### src/rtl/fc_func_ctrl.sv
// rtl/fc_func_ctrl.sv - FC layer function controller: sums CIM tile results per column, requantises, writes obuf
// Reads V_CIM_TILES tile results per column, applies ReLU + shift + saturate, then hands off downstream.
module fc_func_ctrl #(
  parameter int DATA_SIZE   = 8,
  parameter int ACC_WIDTH   = 16,
  parameter int V_CIM_TILES = 98,
  parameter int NUM_COLS    = 128,
  parameter int SHIFT       = 4,
  localparam int TILE_W     = (V_CIM_TILES > 1) ? $clog2(V_CIM_TILES) : 1,
  localparam int COL_W      = (NUM_COLS > 1) ? $clog2(NUM_COLS) : 1,
  localparam int SUM_W      = ACC_WIDTH + TILE_W
) (
  input  logic                 clk,
  input  logic                 rst,
  input  logic                 i_start,
  output logic                 o_ready,
  output logic [TILE_W-1:0]    o_cim_tile,
  output logic [COL_W-1:0]     o_cim_col,
  input  logic [ACC_WIDTH-1:0] i_cim_data,
  output logic                 o_obuf_we,
  output logic [COL_W-1:0]     o_obuf_addr,
  output logic [DATA_SIZE-1:0] o_obuf_data,
  input  logic                 i_next_ready,
  output logic                 o_next_start
);

  typedef enum logic [2:0] {
    s_idle,
    s_read,
    s_drain,
    s_write,
    s_done
  } state_t;

  localparam logic [TILE_W-1:0] TILE_LAST = TILE_W'(V_CIM_TILES - 1);
  localparam logic [COL_W-1:0]  COL_LAST  = COL_W'(NUM_COLS - 1);

  state_t                    state_q, state_d;
  logic [COL_W-1:0]          col_q, col_d;
  logic [TILE_W-1:0]         tile_q, tile_d;
  logic signed [SUM_W-1:0]   acc_q, acc_d;
  logic signed [SUM_W-1:0]   data_ext;
  logic signed [SUM_W-1:0]   shifted;
  logic [DATA_SIZE-1:0]      act_data;

  assign data_ext = {{TILE_W{i_cim_data[ACC_WIDTH-1]}}, i_cim_data};
  assign shifted  = acc_q >>> SHIFT;

  // ReLU, then saturate anything that does not fit the activation width
  always_comb begin
    act_data = shifted[DATA_SIZE-1:0];
    if (acc_q[SUM_W-1]) begin
      act_data = '0;
    end else if (|shifted[SUM_W-1:DATA_SIZE]) begin
      act_data = '1;
    end
  end

  always_ff @(posedge clk or negedge rst) begin
    if (!rst) begin
      state_q <= s_idle;
      col_q   <= '0;
      tile_q  <= '0;
      acc_q   <= '0;
    end else begin
      state_q <= state_d;
      col_q   <= col_d;
      tile_q  <= tile_d;
      acc_q   <= acc_d;
    end
  end

  always_comb begin
    state_d      = state_q;
    col_d        = col_q;
    tile_d       = tile_q;
    acc_d        = acc_q;
    o_ready      = 1'b0;
    o_cim_tile   = '0;
    o_cim_col    = '0;
    o_obuf_we    = 1'b0;
    o_obuf_addr  = '0;
    o_obuf_data  = '0;
    o_next_start = 1'b0;
    case (state_q)
      s_idle: begin
        o_ready = 1'b1;
        if (i_start) begin
          state_d = s_read;
          col_d   = '0;
          tile_d  = '0;
          acc_d   = '0;
        end
      end
      s_read: begin
        o_cim_tile = tile_q;
        o_cim_col  = col_q;
        // Data arriving now answers the previous tile's select
        if (tile_q != '0) begin
          acc_d = acc_q + data_ext;
        end
        if (tile_q == TILE_LAST) begin
          state_d = s_drain;
        end else begin
          tile_d = tile_q + TILE_W'(1);
        end
      end
      s_drain: begin
        o_cim_tile = tile_q;
        o_cim_col  = col_q;
        acc_d      = acc_q + data_ext;
        state_d    = s_write;
      end
      s_write: begin
        o_obuf_we   = 1'b1;
        o_obuf_addr = col_q;
        o_obuf_data = act_data;
        acc_d       = '0;
        tile_d      = '0;
        if (col_q == COL_LAST) begin
          state_d = s_done;
        end else begin
          col_d   = col_q + COL_W'(1);
          state_d = s_read;
        end
      end
      s_done: begin
        o_next_start = i_next_ready;
        if (i_next_ready) begin
          state_d = s_idle;
        end
      end
      default: state_d = s_idle;
    endcase
  end

endmodule

### config.mk
export PLATFORM = asap7
export DESIGN_NAME = fc_func_ctrl
export DESIGN_NICKNAME = d
export VERILOG_FILES = /design/src/rtl/fc_func_ctrl.sv
export SDC_FILE = /design/constraint.sdc
export NUM_CORES = 1
export LEC_CHECK = 0
export BUFFER_PORTS_ARGS = -buffer_cell BUFx3_ASAP7_75t_R
export CAP_MARGIN = 25
export CORE_UTILIZATION = 30
export CORNER = WC
export CTS_BUF_LIST = BUFx16f_ASAP7_75t_R
export CTS_CLUSTER_DIAMETER = 10
export DETAILED_ROUTE_END_ITERATION = 8
export HOLD_SLACK_MARGIN = 10.0
export REMOVE_ABC_BUFFERS = 1
export SYNTH_ARGS = -nofsm -noshare
export SYNTH_HDL_FRONTEND = slang
export SYNTH_SLANG_ARGS = --single-unit
### constraint.sdc
# times in ps, capacitances in fF
create_clock -name clk -period 660 [get_ports clk]
set_input_delay 0 -clock clk [delete_from_list [all_inputs] [get_ports clk]]
set_output_delay 0 -clock clk [all_outputs]
set_load 2 [all_outputs]
==> results of run 1 <==
-- cell type report --
class                           instances  area share [%]
Tap cell                              100            4.38
Tie cell                               40            2.63
Clock buffer                            5            2.41
Clock inverter                          3           0.284
Inverter                               45            3.04
Timing Repair Buffer                   68            8.55
Sequential cell                        40            22.8
Multi-Input combinational cell        341            56.0
-- placed cells by master (no fill, tap or decap), drive strengths merged, types with 2 or more instances in the layout --
cell | synthesis | routed
AND2 | 28 | 28
AND3 | 31 | 31
AND4 | 12 | 12
AND5 | 2 | 2
AO21 | 40 | 40
AO22 | 6 | 6
AO221 | 6 | 6
AO31 | 2 | 2
AO32 | 4 | 4
AOI21 | 16 | 16
AOI211 | 3 | 3
BUF | 21 | 73
DFFASRHQN | 40 | 40
INV | 45 | 48
MAJ | 7 | 7
NAND2 | 14 | 14
NAND3 | 2 | 2
NOR2 | 23 | 23
OA21 | 29 | 29
OA211 | 9 | 9
OAI21 | 26 | 26
OAI22 | 3 | 3
OR2 | 12 | 12
OR3 | 22 | 22
OR4 | 7 | 7
TIEHI | 1 | 40
XNOR2 | 28 | 28
XOR2 | 3 | 3
-- worst max path at each step --
stage,start,to,slack (ps),cells past startpoint
2_1_floorplan,state_q[0],acc_q[15],87,6
3_3_place_gp,acc_q[0],acc_q[20],79,11
3_5_place_dp,acc_q[1],acc_q[20],68,10
4_1_cts,acc_q[0],acc_q[20],66,11
5_1_grt,acc_q[0],acc_q[20],51,11
6_report,acc_q[0],acc_q[20],66,11
-- through the flow --
step	hold WS, ps	setup slack (ps)	instances	area (sq um)
3_3_place_gp	36.3	79.0	624	64.1
6_report	12.4	66.3	642	66.6
3_5_place_dp	36.0	68.2	624	64.1
2_1_floorplan	-28.2	87.4	466	56.2
4_1_cts	10.0	65.7	642	66.6
5_1_grt	14.9	50.9	642	66.6
-- cells by family (layout without fill, tap and decap cells) --
| kind of cell | count (synthesis) | after routing | synth area share, % |
|---|---|---|---|
| compound gates | 148 | 148 | 29.8 |
| xor+xnor | 31 | 31 | 9.02 |
| fa+ha+maj | 8 | 8 | 2.00 |
| buf+inv | 66 | 121 | 6.44 |
| flops | 40 | 40 | 27.0 |
| other cells | 1 | 40 | 0.0779 |
| simple gates | 154 | 154 | 25.7 |
-- critical path: stages (launching register included) --
cell and delay, ps:
DFFASRHQNx1 98, INVx1 26, AND2x2 35, FAx1 37
MAJx2 54, MAJx2 47, OAI21x1 34, AO221x1 57
AO21x2 51, AO21x1 45, XNOR2x1 36, AO221x1 41
-- power groups by stage --
stage | clock, W | combinational [W] | sequential (W)
floorplan | 0 | 0.000317 | 0.000123
detailed placement | 0 | 0.000384 | 0.000127
CTS | 0.0000670 | 0.000386 | 0.000126
finish | 0.0000661 | 0.000385 | 0.000126
global placement | 0 | 0.000380 | 0.000126
global route | 0.0000686 | 0.000404 | 0.000129
-- flip-flops by register name, summed over array words and instances, names as in the netlist --
| signal | flops |
|---|---|
| state_q | 3 |
| acc_q | 23 |
| tile_q | 7 |
| col_q | 7 |
-- routing by layer --
metal	vias to the layer above	GRT usage [%]
M2	2489	14.5
M5	0	1.43
M3	199	13.3
M6	0	0
M4	43	1.19
M7	-	0
M1	1719	-
==> reports/results.ini, run 1 <==
[yosys]
ys_seq_elements=40
yosysUniqueCellTypes=43
syn_inst=448
seq_area_frac_synth_pct=27.0
synth_largest_area_cell=DFFASRHQNx1
synth.cell_area_sq_um=56.1
synth_top_area_share_pct=27.0
ys_top_cells_by_area=DFFASRHQNx1, XNOR2x2, AO21x1
yosys-top-cells-count=INVx1, DFFASRHQNx1, AO21x1
avgSynthCellArea_sq_um=0.125
synth_most_common_cell=INVx1
ys.flop_type=DFFASRHQNx1
async_flop_share_pct=100
yosysWarnings=1

[pwr]
power.total_w=0.000578
swShare_pct=44.5
clkPwrFrac_pct=11.4
seqPwrFrac_pct=21.9
p_switching_w=0.000257
comb_power_share_pct=66.7
irDropWorstVdd_mv=2.53
p_per_area_nw_per_um2=8670
p_leak_nw=723
internal-power_w=0.000320

[flow_run]
cap_violations=0

[drt]
post_drt_wl_per_cell_um=1.97
routed_wl_um=1260
route.m3.wl_um=650
antenna_left=0
avgViaCountPerCell=6.93
wl_m2_um=508
drc_errors=0
first_iter_violations=85
dr_total_vias=4450
dr.max_layer_used=M5
drtPass1Iterations=4
wl_m4_um=64

[timing]
tightest_slew_ps=241
finalSetupTns_ps=0
finalMaxSlewViolations=0
skew_ps=3.54
fin_crit_ps=594
fin_crit_sh_pct=90.0
fmax_ghz=1.68
rsz0062_at_grt=no
maxSlewHeadroom_pct=24.5
finalHoldViolations=0
final-setup-viol-count=0

[die]
die_w_um=15.7
core-area_sq_um=184
fp.dieArea_sq_um=246
die_h_um=15.7
core.rowCount=50
pin_count=52
initial_core_util_pct=30.5

[setup_path]
reg2reg_depth=11
r2r-end=acc_q[20]
r2r_start=acc_q[0]
worstPathRequired_ps=684
endpoint_kind=flip-flop
cp.arrival_ps=617
worstSetupPathType=flip-flop to flip-flop
critPathMaxFanout=5
rrSetupSlack_ps=66
start_kind=flip-flop

[clock_tree]
clock_path_buffers=2
path_clk_slew_ps=16
cts_made_buffers=5
root_buffer=BUFx16f
htree_levels=2
ctsResizeCount=0
cts_tree=built
cts_hold_buffers=10
post-cts-setup-buffers=0
clk_latency_ps=56
clock_sinks=40

[cells_and_area]
drive_above_1_share_pct=36.7
num-fill-cells=893
seq_area_sq_um=15.2
syn_to_final_growth_pct=18.8
final_util_pct=36.3
antenna_cells=0
multi_input_area_sq_um=37.3
layout.nets=562

[outcome]
status=finished clean

[place]
hpwl_um=946
port_buffers=51
gp_congestion=0.570

[global_route]
grt_overflow=0
grt_first_pass_wirelength_um=2040
grtUsageTotal_pct=6.31
grt_start_max_net_pins=34
grt_pass1_vias=4169

[min_path]
hp-start=i_cim_data[1]
hold_class=primary input to flip-flop
holdPathStages=4
holdPathEnd=acc_q[1]

Power figures use the tool's default switching activity.
==> run 2, diff against run 1 <==
CORE_UTILIZATION = 55   (was 30)
PLACE_DENSITY = 0.77   (was not set)
==> reports/results.ini, run 2 (synthesis results as in run 1) <==
[die]
core-area_sq_um=100
pin_count=52
die_h_um=12.1
initial_core_util_pct=55.9
fp.dieArea_sq_um=146
core.rowCount=37
die_w_um=12.1

[outcome]
status=finished clean

[timing]
skew_ps=3.39
finalSetupTns_ps=0
finalHoldViolations=0
fmax_ghz=1.67
tightest_slew_ps=187
maxSlewHeadroom_pct=41.7
final-setup-viol-count=0
rsz0062_at_grt=no
finalMaxSlewViolations=0
fin_crit_ps=600
whs_ps=11.1
fin_crit_sh_pct=90.9

[place]
gp_congestion=0.545
hpwl_um=850
port_buffers=51

[pwr]
p_per_area_nw_per_um2=8780
p_leak_nw=721
irDropWorstVdd_mv=2.77

[clock_tree]
root_buffer=BUFx16f
clock_path_buffers=2
cts_made_buffers=5
cts_hold_buffers=7
post-cts-setup-buffers=0
clock_sinks=40
htree_levels=2
cts_tree=built
clk_latency_ps=56
path_clk_slew_ps=16

[setup_path]
r2r_start=acc_q[0]
worstSetupPathType=flip-flop to flip-flop
start_kind=flip-flop
reg2reg_depth=11
endpoint_kind=flip-flop
rrSetupSlack_ps=60
critPathMaxFanout=5
worstPathRequired_ps=684
r2r-end=acc_q[20]
cp.arrival_ps=623

[global_route]
grtUsageTotal_pct=9.61
grt_overflow=0
grt_first_pass_wirelength_um=1890
grt_pass1_vias=4077
grt_start_max_net_pins=41

[cells_and_area]
antenna_cells=0
multi_input_area_sq_um=37.3
layout_common_cells=BUFx3, INVx1, DFFASRHQNx1, TIEHIx1, AO21x1
largest_register_ffs=23
regMostFlops=acc_q
num-fill-cells=525
drive_above_1_share_pct=36.3
layout.nets=557
seq_area_sq_um=15.2
top_regs=acc_q (23), col_q (7), tile_q (7)
syn_to_final_growth_pct=17.0
final_common_cell=BUFx3

[drt]
routed_wl_um=1150
drtPass1Iterations=3
wl_m2_um=430
route.m3.wl_um=597
antenna_left=0
drc_errors=0
dr_total_vias=4427
post_drt_wl_per_cell_um=1.88
wl_m4_um=95
first_iter_violations=91
avgViaCountPerCell=7.25

[flow_run]
cap_violations=0

[min_path]
holdPathEnd=acc_q[1]
hp-start=i_cim_data[1]
holdPathStages=4
hold_class=primary input to flip-flop

## run 2: layout make-up
type                            count  share of cell area [%]
Clock buffer                        5                    2.44
Clock inverter                      3                   0.355
Inverter                           45                    3.09
Multi-Input combinational cell    341                    56.8
Sequential cell                    40                    23.1
Tap cell                           74                    3.29
Tie cell                           40                    2.67
Timing Repair Buffer               63                    8.24
## run 2: stage by stage
| step | total power, W | util, % | instance area [sq um] | instances | worst slack (ps) |
|---|---|---|---|---|---|
| after floorplan | 0.000440 | - | 56.2 | 466 | 87.4 |
| after detailed placement | 0.000507 | 63.0 | 63.2 | 596 | 62.8 |
| after CTS | 0.000576 | 65.4 | 65.6 | 611 | 62.6 |
| after global routing | 0.000599 | 65.4 | 65.6 | 611 | 44.0 |
| final | 0.000577 | 65.4 | 65.6 | 611 | 60.3 |
| after global placement | 0.000501 | 63.0 | 63.2 | 596 | 83.9 |
## run 2: worst max-delay path by stage
stage	from	depth (start not counted)	slack (ps)	end
2_1_floorplan	state_q[0]	6	87	acc_q[15]
3_3_place_gp	acc_q[0]	11	84	acc_q[20]
3_5_place_dp	acc_q[0]	11	63	acc_q[20]
4_1_cts	acc_q[0]	11	63	acc_q[20]
5_1_grt	acc_q[0]	11	44	acc_q[20]
6_report	acc_q[0]	11	60	acc_q[20]
## run 2: worst max-delay path: stages (launching register included)
cell and delay, ps:
DFFASRHQNx1 99, INVx1 28, AND2x2 36, FAx1 36, MAJx2 53, MAJx2 48
OAI21x1 35, AO221x1 57, AO21x2 50, AO21x1 45, XNOR2x1 36, AO221x1 42
## run 2: layer usage
layer	share of wire, %	GRT usage, %	up-vias
M2	37	21.9	2421
M3	52	20.5	259
M7	0	0	-
M6	0	0	0
M4	8.3	2.11	39
M1	-	-	1708
M5	2.4	2.12	0
## run 2: report_power, final
group,internal [W],switching [W]
registers,0.0000861,0.0000419
logic,0.000191,0.000190
clock network,0.0000424,0.0000244
==> run 3, diff against run 2 <==
CORE_UTILIZATION = 40   (was 55)
PLACE_DENSITY = not set   (was 0.77)
==> reports/results.ini, run 3 (synthesis results as in run 1) <==
[timing]
final-setup-viol-count=0
fin_crit_ps=593
finalSetupTns_ps=0
fin_crit_sh_pct=89.8
maxSlewHeadroom_pct=28.0
finalMaxSlewViolations=0
skew_ps=2.87
rsz0062_at_grt=no
finalHoldViolations=0
fmax_ghz=1.69
tightest_slew_ps=231
whs_ps=14.5

[min_path]
hold_class=primary input to flip-flop

[die]
fp.dieArea_sq_um=192
pin_count=52
core.rowCount=43
die_w_um=13.8
initial_core_util_pct=41.1
core-area_sq_um=137
die_h_um=13.8

[place]
dpl.cell_count=612
port_buffers=51
hpwl_um=908
place_area_sq_um=63.9
gp_congestion=0.538

[clock_tree]
cts_made_buffers=5
clk_latency_ps=57
path_clk_slew_ps=16
cts_hold_buffers=11
clock_path_buffers=2
htree_levels=2
ctsResizeCount=0
post-cts-setup-buffers=0
cts_tree=built
clock_sinks=40
root_buffer=BUFx16f

[cells_and_area]
layoutNonFillerInstCount=631
final_common_cell=BUFx3
stdcell_area_sq_um=66.5
layout_common_cells=BUFx3, INVx1, DFFASRHQNx1, TIEHIx1, AO21x1
drive_above_1_share_pct=37.2
regMostFlops=acc_q
layout.nets=565
syn_to_final_growth_pct=18.5
antenna_cells=0
top_regs=acc_q (23), col_q (7), tile_q (7)
largest_register_ffs=23
num-fill-cells=741

[outcome]
status=finished clean

[drt]
drtPass1Iterations=4
routed_wl_um=1250
route.m3.wl_um=621
wl_m2_um=518
avgViaCountPerCell=7.12
drc_errors=0
antenna_left=0
post_drt_wl_per_cell_um=1.98
dr_total_vias=4490
first_iter_violations=110
wl_m4_um=77

[setup_path]
cp.arrival_ps=617
start_kind=flip-flop
endpoint_kind=flip-flop
worstSetupPathType=flip-flop to flip-flop
critPathMaxFanout=5
worstPathRequired_ps=685

[pwr]
power.total_w=0.000582
irDropWorstVdd_mv=2.73
p_per_area_nw_per_um2=8750
p_leak_nw=727

[global_route]
grt_start_max_net_pins=33
grtUsageTotal_pct=8.14
grt_pass1_vias=4090
grt_overflow=0
grt_first_pass_wirelength_um=2010

[flow_run]
cap_violations=0

[run 3: path summary, 6_finish.rpt]
kind                                from   endpoint  slack, ps  depth (start not counted)
max                             acc_q[0]  acc_q[20]         67                         11
min                        i_cim_data[2]   acc_q[2]         14                          4
max reg2reg                     acc_q[0]  acc_q[20]         67                         11
min reg2reg                     col_q[2]   col_q[2]         89                          1
max in group asynchronous            rst  tile_q[3]        493                          6
min in group asynchronous            rst  tile_q[2]         25                          5
[run 3: per-stage QoR]
stage	setup WS, ps	util (%)
after floorplan	87.4	-
after global placement	86.0	46.7
after detailed placement	70.1	46.7
after CTS	67.8	48.7
after global routing	40.3	48.7
final	67.3	48.7
[run 3: layout make-up]
cell class / count / area [sq um] / area share [%]
multi-input cells: 341 / 37.3 / 56.1
repair buffers: 71 / 5.92 / 8.90
flip-flops and latches: 40 / 15.2 / 22.8
well taps: 86 / 2.51 / 3.77
clock inverters: 3 / 0.233 / 0.351
inverters: 45 / 2.03 / 3.05
tie cells: 40 / 1.75 / 2.63
clock buffers: 5 / 1.60 / 2.41
[run 3: worst max-delay path, cell delays in order, from the launching register on]
cell         delay, ps
DFFASRHQNx1         98
INVx1               26
AND2x2              36
FAx1                37
MAJx2               54
MAJx2               47
OAI21x1             35
AO221x1             55
AO21x2              50
AO21x1              45
XNOR2x1             35
AO221x1             39
[run 3: metal layers]
layer / part of all wire [%] / track usage (%)
M7: 0 / 0
M6: 0 / 0
M5: 2.5 / 1.96
M4: 6.2 / 2.16
M3: 50 / 16.2
M2: 42 / 19.3
[run 3: power breakdown]
| part | switching [W] | internal, W | total [W] |
|---|---|---|---|
| clock | 0.0000253 | 0.0000424 | 0.0000677 |
| sequential | 0.0000392 | 0.0000861 | 0.000125 |
| combinational | 0.000195 | 0.000194 | 0.000389 |
